$ cat src/rtl/pulse_ctrl_pkg.sv
// rtl/pulse_ctrl_pkg.sv - shared types and default widths for the pulse gate controller
//
// Purpose: state encoding and default parameter widths used by the controller,
//          its result interface and the dead-time filter.
// Contents:
//   state_e     IDLE / ARM / COUNT / REPORT
//   CNT_W_DEF   default pulse count width
//   WIN_W_DEF   default gate window width (clk cycles)
//   DEAD_W_DEF  default dead-time width (clk cycles)
package pulse_ctrl_pkg;

  localparam int CNT_W_DEF  = 16;
  localparam int WIN_W_DEF  = 24;
  localparam int DEAD_W_DEF = 8;

  typedef enum logic [1:0] {
    IDLE   = 2'd0,
    ARM    = 2'd1,
    COUNT  = 2'd2,
    REPORT = 2'd3
  } state_e;

endpackage

$ cat src/rtl/pulse_gate_controller_if.sv
// rtl/pulse_gate_controller_if.sv - count result valid/ready interface
//
// Purpose: carries the completed-run count from the controller to the readout logic.
// Signals:
//   count_data   count of the completed run
//   count_valid  count_data valid, held until count_ready
//   count_ready  consumer accepts count_data
//   overflow     count saturated during the run, valid with count_data
// Modports:
//   master  controller side (drives data/valid/overflow)
//   slave   consumer side (drives ready)
interface pulse_gate_controller_if
  import pulse_ctrl_pkg::*;
#(
  parameter int CNT_W = CNT_W_DEF
);

  logic [CNT_W-1:0] count_data;
  logic             count_valid;
  logic             count_ready;
  logic             overflow;

  modport master (
    output count_data,
    output count_valid,
    output overflow,
    input  count_ready
  );

  modport slave (
    input  count_data,
    input  count_valid,
    input  overflow,
    output count_ready
  );

endinterface

$ cat src/rtl/pulse_gate_controller_dead_time_filter.sv
// rtl/pulse_gate_controller_dead_time_filter.sv - non-paralyzable dead-time pulse filter
//
// Purpose: accepts a pulse only when the dead counter is idle; an accepted pulse
//          reloads the counter with dead_time, dropped pulses do not extend it.
// Ports:
//   clk        clock
//   rst_n      asynchronous active-low reset
//   clr        forces the dead counter to zero (used outside the counting window)
//   en         pulses are only considered while high
//   pulse_in   raw pulse, one cycle per event
//   dead_time  reload value after an accepted pulse
//   accept     combinational: this cycle's pulse is accepted
module dead_time_filter
  import pulse_ctrl_pkg::*;
#(
  parameter int DEAD_W = DEAD_W_DEF
) (
  input  logic              clk,
  input  logic              rst_n,
  input  logic              clr,
  input  logic              en,
  input  logic              pulse_in,
  input  logic [DEAD_W-1:0] dead_time,
  output logic              accept
);

  logic [DEAD_W-1:0] dead_q;
  logic [DEAD_W-1:0] dead_d;

  assign accept = en && pulse_in && (dead_q == '0);

  // Countdown runs every cycle regardless of pulse activity; only an accepted
  // pulse reloads it, so a dropped pulse never stretches the dead window.
  always_comb begin
    dead_d = dead_q;
    if (clr) begin
      dead_d = '0;
    end else if (accept) begin
      dead_d = dead_time;
    end else if (dead_q != '0) begin
      dead_d = dead_q - 1'b1;
    end
  end

  always_ff @(posedge clk or negedge rst_n) begin
    if (!rst_n) begin
      dead_q <= '0;
    end else begin
      dead_q <= dead_d;
    end
  end

endmodule

$ cat src/rtl/pulse_gate_controller.sv
// rtl/pulse_gate_controller.sv - timed pulse counting run with dead-time filtering
//
// Purpose: on start, enables the pulse source, counts dead-time-filtered pulses for a
//          programmable window, then stops the source and reports the count on a
//          valid/ready handshake.
// Ports:
//   clk         clock
//   rst_n       asynchronous active-low reset
//   ena         block enable; low during ARM/COUNT aborts the run
//   start       single-cycle run request (honoured only in IDLE)
//   window_len  gate length in cycles, sampled on accepted start
//   dead_time   dead time after each accepted pulse, sampled on accepted start
//   pulse_in    raw pulse from the source
//   src_ena     pulse source enable (ARM and COUNT)
//   busy        high in every state except IDLE
//   pulse_out   one-cycle registered strobe per accepted pulse
//   count_if    result handshake (count_data/count_valid/count_ready/overflow)
module pulse_gate_controller
  import pulse_ctrl_pkg::*;
#(
  parameter int CNT_W  = CNT_W_DEF,
  parameter int WIN_W  = WIN_W_DEF,
  parameter int DEAD_W = DEAD_W_DEF
) (
  input  logic                      clk,
  input  logic                      rst_n,
  input  logic                      ena,
  input  logic                      start,
  input  logic [WIN_W-1:0]          window_len,
  input  logic [DEAD_W-1:0]         dead_time,
  input  logic                      pulse_in,
  output logic                      src_ena,
  output logic                      busy,
  output logic                      pulse_out,
  pulse_gate_controller_if.master   count_if
);

  localparam logic [CNT_W-1:0] CNT_MAX = '1;
  localparam logic [WIN_W-1:0] WIN_ONE = WIN_W'(1);

  state_e            state_q;
  logic [WIN_W-1:0]  win_cnt_q;
  logic [DEAD_W-1:0] dead_time_q;
  logic [CNT_W-1:0]  count_q;
  logic [CNT_W-1:0]  count_d;
  logic              ovf_q;
  logic              ovf_d;
  logic              src_ena_q;
  logic              busy_q;
  logic              pulse_out_q;
  logic              count_valid_q;
  logic              accept;

  // Filter is held cleared outside COUNT so every run starts with an open window.
  dead_time_filter #(
    .DEAD_W (DEAD_W)
  ) u_dead_time_filter (
    .clk       (clk),
    .rst_n     (rst_n),
    .clr       (state_q != COUNT),
    .en        ((state_q == COUNT) && ena),
    .pulse_in  (pulse_in),
    .dead_time (dead_time_q),
    .accept    (accept)
  );

  // Saturating count; an accepted pulse at full scale only sets the sticky flag.
  always_comb begin
    count_d = count_q;
    ovf_d   = ovf_q;
    if (accept) begin
      if (count_q == CNT_MAX) begin
        ovf_d = 1'b1;
      end else begin
        count_d = count_q + 1'b1;
      end
    end
  end

  always_ff @(posedge clk or negedge rst_n) begin
    if (!rst_n) begin
      state_q       <= IDLE;
      win_cnt_q     <= '0;
      dead_time_q   <= '0;
      count_q       <= '0;
      ovf_q         <= 1'b0;
      src_ena_q     <= 1'b0;
      busy_q        <= 1'b0;
      pulse_out_q   <= 1'b0;
      count_valid_q <= 1'b0;
    end else begin
      pulse_out_q <= 1'b0;
      case (state_q)
        IDLE: begin
          if (start && ena && (window_len != '0)) begin
            state_q     <= ARM;
            src_ena_q   <= 1'b1;
            busy_q      <= 1'b1;
            win_cnt_q   <= window_len;
            dead_time_q <= dead_time;
            count_q     <= '0;
            ovf_q       <= 1'b0;
          end
        end

        ARM: begin
          if (!ena) begin
            state_q   <= IDLE;
            src_ena_q <= 1'b0;
            busy_q    <= 1'b0;
          end else begin
            state_q <= COUNT;
          end
        end

        COUNT: begin
          if (!ena) begin
            // Abort: partial count is discarded so nothing stale is visible.
            state_q   <= IDLE;
            src_ena_q <= 1'b0;
            busy_q    <= 1'b0;
            count_q   <= '0;
            ovf_q     <= 1'b0;
          end else begin
            pulse_out_q <= accept;
            count_q     <= count_d;
            ovf_q       <= ovf_d;
            if (win_cnt_q == WIN_ONE) begin
              // Last window cycle: its pulse is counted on this same edge.
              state_q       <= REPORT;
              src_ena_q     <= 1'b0;
              count_valid_q <= 1'b1;
              win_cnt_q     <= '0;
            end else begin
              win_cnt_q <= win_cnt_q - 1'b1;
            end
          end
        end

        REPORT: begin
          if (count_if.count_ready) begin
            state_q       <= IDLE;
            count_valid_q <= 1'b0;
            busy_q        <= 1'b0;
          end
        end

        default: begin
          state_q       <= IDLE;
          src_ena_q     <= 1'b0;
          busy_q        <= 1'b0;
          count_valid_q <= 1'b0;
        end
      endcase
    end
  end

  assign src_ena              = src_ena_q;
  assign busy                 = busy_q;
  assign pulse_out            = pulse_out_q;
  assign count_if.count_data  = count_q;
  assign count_if.count_valid = count_valid_q;
  assign count_if.overflow    = ovf_q;

endmodule
$ cat src/flat_wrapper.sv
// flat-port wrapper written by rule: the top's interface ports become plain ports
module pulse_gate_controller_flat import pulse_ctrl_pkg::*;
#(
  parameter int CNT_W  = CNT_W_DEF,
  parameter int WIN_W  = WIN_W_DEF,
  parameter int DEAD_W = DEAD_W_DEF
)
  (clk, rst_n, ena, start, window_len, dead_time, pulse_in, src_ena, busy, pulse_out, count_if_count_data, count_if_count_valid, count_if_overflow, count_if_count_ready);
  pulse_gate_controller_if #(.CNT_W(CNT_W)) count_if_i ();
  input  logic clk;
  input  logic rst_n;
  input  logic ena;
  input  logic start;
  input  logic [WIN_W-1:0] window_len;
  input  logic [DEAD_W-1:0] dead_time;
  input  logic pulse_in;
  output logic src_ena;
  output logic busy;
  output logic pulse_out;
  output wire logic [$bits(count_if_i.count_data)-1:0] count_if_count_data;
  output wire logic [$bits(count_if_i.count_valid)-1:0] count_if_count_valid;
  output wire logic [$bits(count_if_i.overflow)-1:0] count_if_overflow;
  input wire logic [$bits(count_if_i.count_ready)-1:0] count_if_count_ready;
  assign count_if_count_data = count_if_i.count_data;
  assign count_if_count_valid = count_if_i.count_valid;
  assign count_if_overflow = count_if_i.overflow;
  assign count_if_i.count_ready = count_if_count_ready;
  pulse_gate_controller #(.CNT_W(CNT_W), .WIN_W(WIN_W), .DEAD_W(DEAD_W)) u_core (.clk(clk), .rst_n(rst_n), .ena(ena), .start(start), .window_len(window_len), .dead_time(dead_time), .pulse_in(pulse_in), .src_ena(src_ena), .busy(busy), .pulse_out(pulse_out), .count_if(count_if_i));
endmodule
$ cat config.mk
export PLATFORM = ihp-sg13g2
export DESIGN_NAME = pulse_gate_controller_flat
export DESIGN_NICKNAME = d
export VERILOG_FILES = /design/src/rtl/pulse_ctrl_pkg.sv /design/src/rtl/pulse_gate_controller_if.sv /design/src/rtl/pulse_gate_controller_dead_time_filter.sv /design/src/rtl/pulse_gate_controller.sv /design/src/flat_wrapper.sv
export SDC_FILE = /design/constraint.sdc
export NUM_CORES = 1
export LEC_CHECK = 0
export BUFFER_PORTS_ARGS = -buffer_cell sg13g2_buf_4
export CAP_MARGIN = 10
export CORE_MARGIN = 20
export CORE_UTILIZATION = 55
export DETAILED_ROUTE_END_ITERATION = 16
export PLACE_DENSITY = 0.79
export SLEW_MARGIN = 40
export SYNTH_ARGS = -nofsm -noshare
export SYNTH_HDL_FRONTEND = slang
export SYNTH_SLANG_ARGS = --single-unit
$ cat constraint.sdc
create_clock -name clk -period 3.2 [get_ports clk]
set_clock_uncertainty 0.15 [all_clocks]
set_input_delay 0.32 -clock clk [delete_from_list [all_inputs] [get_ports clk]]
set_output_delay 0.32 -clock clk [all_outputs]
set_load 0.005 [all_outputs]
[After elaboration in Yosys (flattened, before gate mapping)]
Index checks and enable logic that the tools add are counted.
Operators by class
  magnitude comparators: 0
  div/mod/pow operators: 0
  add/subtract/negate cells: 3
  reductions and logical operators: 22
  mux-type cells: 35
  shifts and indexed selects: 0
  $mul: 0
  bitwise operators: 0
  eq/ne operators: 16
Operator list (count)
  two-way mux 24 bit: 3
  two-way mux 16 bit: 4
  one-hot mux 24 bit (2 select lines): 1
  one-hot mux 16 bit (2 select lines): 1
  equality test 24 x 1 -> 1 bit, second input constant: 1
  two-way mux 8 bit: 3
  nonzero test 24 bit: 1
  subtractor 24 x 1 -> 24 bit, second input constant: 1
  adder 16 x 1 -> 16 bit, second input constant: 1
  equality test 16 bit, second input constant: 1
  AND reduction 4 bit: 4
  two-way mux 1 bit: 13
  inequality test 2 bit, second input constant: 6
  two-way mux 2 bit: 5
  inequality test 3 bit, second input constant: 3
  AND reduction 3 bit: 3
  zero test 8 bit: 1
  one-hot mux 2 bit (4 select lines): 1
  nonzero test 8 bit: 1
  subtractor 8 x 1 -> 8 bit, second input constant: 1
  one-hot mux 1 bit (3 select lines): 2
  nonzero test 3 bit: 2
  logical AND 1 bit: 5
  equality test 2 bit, second input constant: 2
  8 further kinds: 10
Word-level totals
  bits in writable memories: 0
  bits in read-only memories: 0
  output and inout bits: 21
  memories kept: 0
  latch bits: 0
  flip-flop bits (word level): 63

[Depth between registers and ports, before layout]
  word-level depth: 7
  depth in mapped cells: 11

[By module]
Synthesis repeated with hierarchy kept, for this count alone.
Unflattened totals
  cells, all modules: 428
  area, all modules: 6702.1 um^2
By module, submodules not included
  pulse_gate_controller: seq. area each 2694.4 um^2, area each 5903.7 um^2, cells each 381, instances 1
  dead_time_filter: seq. area each 391.9 um^2, area each 798.3 um^2, cells each 47, instances 1

[Least setup slack after synthesis]
OpenSTA, ideal clock, no wires.
  path type: input-to-reg
  start: input ena
  end: register u_core.count_q[12] (netlist: u_core.count_if.count_data[12])
  arrival time: 1.227 ns
  stages: 10
  path slack: 1.694 ns
  data required time: 2.921 ns
  setup time: 0.129 ns
  cells stage by stage: buf_1 -> and2_1 -> buf_2 -> nand3_1 -> buf_4 -> inv_8 -> and2_1 -> buf_8 -> nand4_1 -> o21ai_1
On the way
  cells in the longest elaborated chain, start to end: 5
  elaborated cells on any way between the ends: 11
  classes of those cells: 3 x eq/ne; 2 x mux; 6 x reduce/logical
Ends and longest elaborated chain
  from (decl): line flat_wrapper.sv:12  | input logic ena;
  logical AND 1 bit: line pulse_gate_controller.sv:61  | .en ((state_q == COUNT) && ena),
  logical AND 1 bit (2 in series): line pulse_gate_controller_dead_time_filter.sv:30  | assign accept = en && pulse_in && (dead_q == '0);
  inequality test 3 x 2 -> 1 bit (no line)
  AND reduction 4 bit (no line)
  to (signal assigned): line pulse_gate_controller.sv:126  | count_q <= count_d;
  to (decl): line pulse_gate_controller.sv:44  | logic [CNT_W-1:0] count_q;
Parallel ways exist; a longest one is shown, timed or not.
A chain may end at the register's enable or synchronous reset.

[Worst setup path in the final report]
  start: register u_core.state_q[1]
  end: register u_core.count_q[12] (netlist: u_core.count_if.count_data[12])
On the way
  cells in the longest elaborated chain, start to end: 6
  elaborated cells on any way between the ends: 11
  classes of those cells: 4 x eq/ne; 1 x mux; 6 x reduce/logical
Ends and longest elaborated chain
  from (decl): line pulse_gate_controller.sv:41  | state_e state_q;
  from (signal assigned): line pulse_gate_controller.sv:82  | state_q <= IDLE;
  from (signal assigned): line pulse_gate_controller.sv:96  | state_q <= ARM;
  from (signal assigned): line pulse_gate_controller.sv:108  | state_q <= IDLE;
  equality test 2 bit: line pulse_gate_controller.sv:61, pulse_gate_controller.sv:93
  logical AND 1 bit: line pulse_gate_controller.sv:61
  logical AND 1 bit (2 in series): line pulse_gate_controller_dead_time_filter.sv:30
  inequality test 3 x 2 -> 1 bit (no line)
  AND reduction 4 bit (no line)
Parallel ways exist; a longest one is shown, timed or not.

==> metrics.md <==
| Metric | Value |
|---|---|
| Remaining DRCs | 0 |
| Peak supply drop | 4.69 mV |
| TritonCTS clock tree | done |
| WP data arrival | 2.03 ns |
| Effective utilization at floorplan | 58.4% |
| Slew Viols, Final | 0 |
| Post-CTS sizing | 0 |
| Hold_ws | 0.0212 ns |
| Max Clock Freq | 506 MHz |
| Setup TNS Final | 0 ns |
| Initial antenna violation count | 0 |
| WHS Endpoint | u_core.dead_time_q[7] |
| # fillers | 540 |
| Largest net degree at the start of global routing | 17 |
| Top-Level Pins | 59 |
| #FFs+latches synth | 63 |
| Syn. warnings | 1 |
| Crit-path max FO | 8 |
| Gpl congestion | 0.517 |
| Type of origin of the critical path | flop |
| Final hold vios | 0 |
| Min-delay src | dead_time[7] |
| Nature of the critical path endpoint | flop |
| H-tree depth | 4 |
| Cell Pwr Density | 369 nW/µm² |
| Share of cells above drive strength 1 | 16.5% |
| Global-route wire length before repair | 21.3 mm |
| Final WL | 13.4 mm |
| Pins over their fanout limit | 1 |
| Worst slew pin tran | 0.477 ns |
| Tmin final | 1.98 ns |
| Final setup vio count | 0 |
| Failing checks | max-fanout violations |
| Cells after synthesis | 413 |
| Clk root buf | buf_4 |
| TritonCTS Buffers | 17 |
| Drt via density | 6.77 |
| Worst Reg-to-Reg Cells | 7 |
| Vias in the first global route | 3,365 |
| Post-synth cell types | 35 |
| Die area | 21,900 µm² |
| N_taps | 0 |
| Slew margin rel. | 81.0% |
| Reg2reg setup slack | 1.22 ns |
| Total setup buffers inserted after CTS | 0 |
| Worst hold path type | input pin to flop |
| Design area | 7640 µm² |
| Chip width | 148 µm |
| Port buffer count | 58 |
| All-Layer GR Usage | 8.65% |
| Critical Path RT | 3.25 ns |
| Final period util | 61.8% |
| RR Endpoint | u_core.count_if.count_data[12] |
| Max Cap Violations | 0 |
| Clk sinks | 63 |
| Hold path cells | 3 |
| Post-DRT Antenna Nets | 0 |
| Area added between synthesis and finish | 19.3% |
| RSZ-0062 raised after global routing | no |
| Vias | 3,360 |
| Status | complete, but fails checks |
| Antenna Cells | 0 |
| Synth Flop Type | dfrbpq_1 |
| Critical path type | flop to flop |
| Cell Area, Placed | 7250 µm² |
| Num rows | 27 |
| Average size of a mapped cell | 15.5 µm² |
| Detailed Place HPWL | 10.5 mm |
| Area of the core | 11,000 µm² |
| Clock buffer depth | 2 |
| Clk slew on worst S/H paths | 0.03 ns |
| Grt ovf | 0 |
| Seq/Total Area, Yosys | 48.2% |
| Hold buffers post-CTS | 0 |
| Static Leak | 257 nW |
| Pre-Repair DR Iteration Count | 4 |
| Mapped Area | 6400 µm² |
| WL per Instance | 27.0 µm |
| Worst skew pair latency | 0.33 ns |
| Fin nets | 535 |
| Mapped Nets | 451 |
| DR iter-0 viols | 207 |
| Reg2reg start | u_core.state_q[1] |
| Die Y | 148 µm |
Yosys cell counts, types with 8 or more instances:
| cell | n | area (µm²) |
|---|---|---|
| a21oi_1 | 40 | 363 |
| nand2_1 | 13 | 94.3 |
| dfrbpq_1 | 63 | 3090 |
| a22oi_1 | 14 | 152 |
| nor4_1 | 12 | 131 |
| and2_1 | 16 | 145 |
| nor2_1 | 43 | 312 |
| inv_1 | 17 | 92.5 |
| nand2b_1 | 10 | 90.7 |
| buf_1 | 13 | 94.3 |
| nor3_1 | 15 | 136 |
| o21ai_1 | 78 | 708 |
| nand4_1 | 10 | 109 |
| nor2b_1 | 8 | 72.6 |
critical path, stage by stage (launching register included):
cell and delay (ns):
dfrbpq_1 0.26, nor2b_2 0.26, and2_1 0.22, nand3_1 0.43, inv_8 0.08, and2_1 0.20
nand4_1 0.16, o21ai_1 0.10
metal layers:
| layer | wire length, µm | vias up | part of all wire [%] | track usage (%) |
|---|---|---|---|---|
| Metal1 | - | 1705 | - | - |
| Metal2 | 6790 | 1540 | 51 | 21.3 |
| Metal3 | 6090 | 113 | 46 | 14.0 |
| Metal4 | 506 | 2 | 3.8 | 0.171 |
| Metal5 | 0 | - | 0 | 0 |
per-stage QoR:
| step | std cells | util [%] | setup slack [ns] | total power, W |
|---|---|---|---|---|
| CTS | 496 | 69.7 | 1.24 | 0.00282 |
| global placement | 478 | 66.0 | 1.19 | 0.00219 |
| global route | 496 | 69.7 | 1.07 | 0.00296 |
| finish | 496 | 69.7 | 1.22 | 0.00282 |
| detailed placement | 478 | 66.0 | 1.13 | 0.00222 |
| floorplan | 413 | - | 1.69 | 0.00199 |
worst max-delay path by stage:
stage	endpoint	cells past startpoint	from
global route	u_core.count_if.count_data[12]	7	u_core.state_q[1]
finish	u_core.count_if.count_data[12]	7	u_core.state_q[1]
CTS	u_core.count_if.count_data[12]	7	u_core.state_q[1]
floorplan	u_core.count_if.count_data[12]	10	ena
detailed placement	u_core.win_cnt_q[22]	8	window_len[9]
global placement	u_core.win_cnt_q[22]	8	window_len[22]
sequential cells by signal, summed over array words and instances, names as in the netlist, 2 cells and up:
| register | count |
|---|---|
| u_core.dead_time_q | 8 |
| u_core.state_q | 2 |
| u_core.win_cnt_q | 24 |
| u_core.u_dead_time_filter.dead_q | 8 |
| u_core.count_if.count_data | 16 |
area by class of cell:
type                    count  area, µm²  share of cell area [%]
multi-input cells         310       3000                    39.2
clock inverters             1       5.44                  0.0712
clock buffers              17        392                    5.13
repair buffers             87       1050                    13.8
inverters                  18        111                    1.45
flip-flops and latches     63       3090                    40.4
layout by cell type, fill, tap and decap left out, drive strengths merged:
master,instances
buf,104
o21ai,78
dfrbpq,63
nor2,45
a21oi,41
inv,19
and2,16
nor3,15
a22oi,14
nand2,13
nor4,13
nand4,10
nand2b,10
nor2b,9
nand3,7
mux2,7
or4,6
a221oi,4
a21o,4
or2,4
and4,3
nand3b,3
xor2,3
or3,2
and3,2
xnor2,1
power breakdown:
group / internal [W] / total, W / switching (W)
logic: 0.000279 / 0.000684 / 0.000405
registers: 0.00140 / 0.00155 / 0.000148
clock network: 0.000377 / 0.000589 / 0.000212
total: 0.00206 / 0.00282 / 0.000765
logic make-up after synthesis:
group | Yosys count | share of synthesized area, %
compound gates | 141 | 21.0
xor+xnor | 4 | 0.907
buf+inv | 40 | 5.01
flops | 63 | 48.2
mux | 7 | 1.98
simple gates | 158 | 22.9
Note: power is estimated with default switching activity, not from simulation.
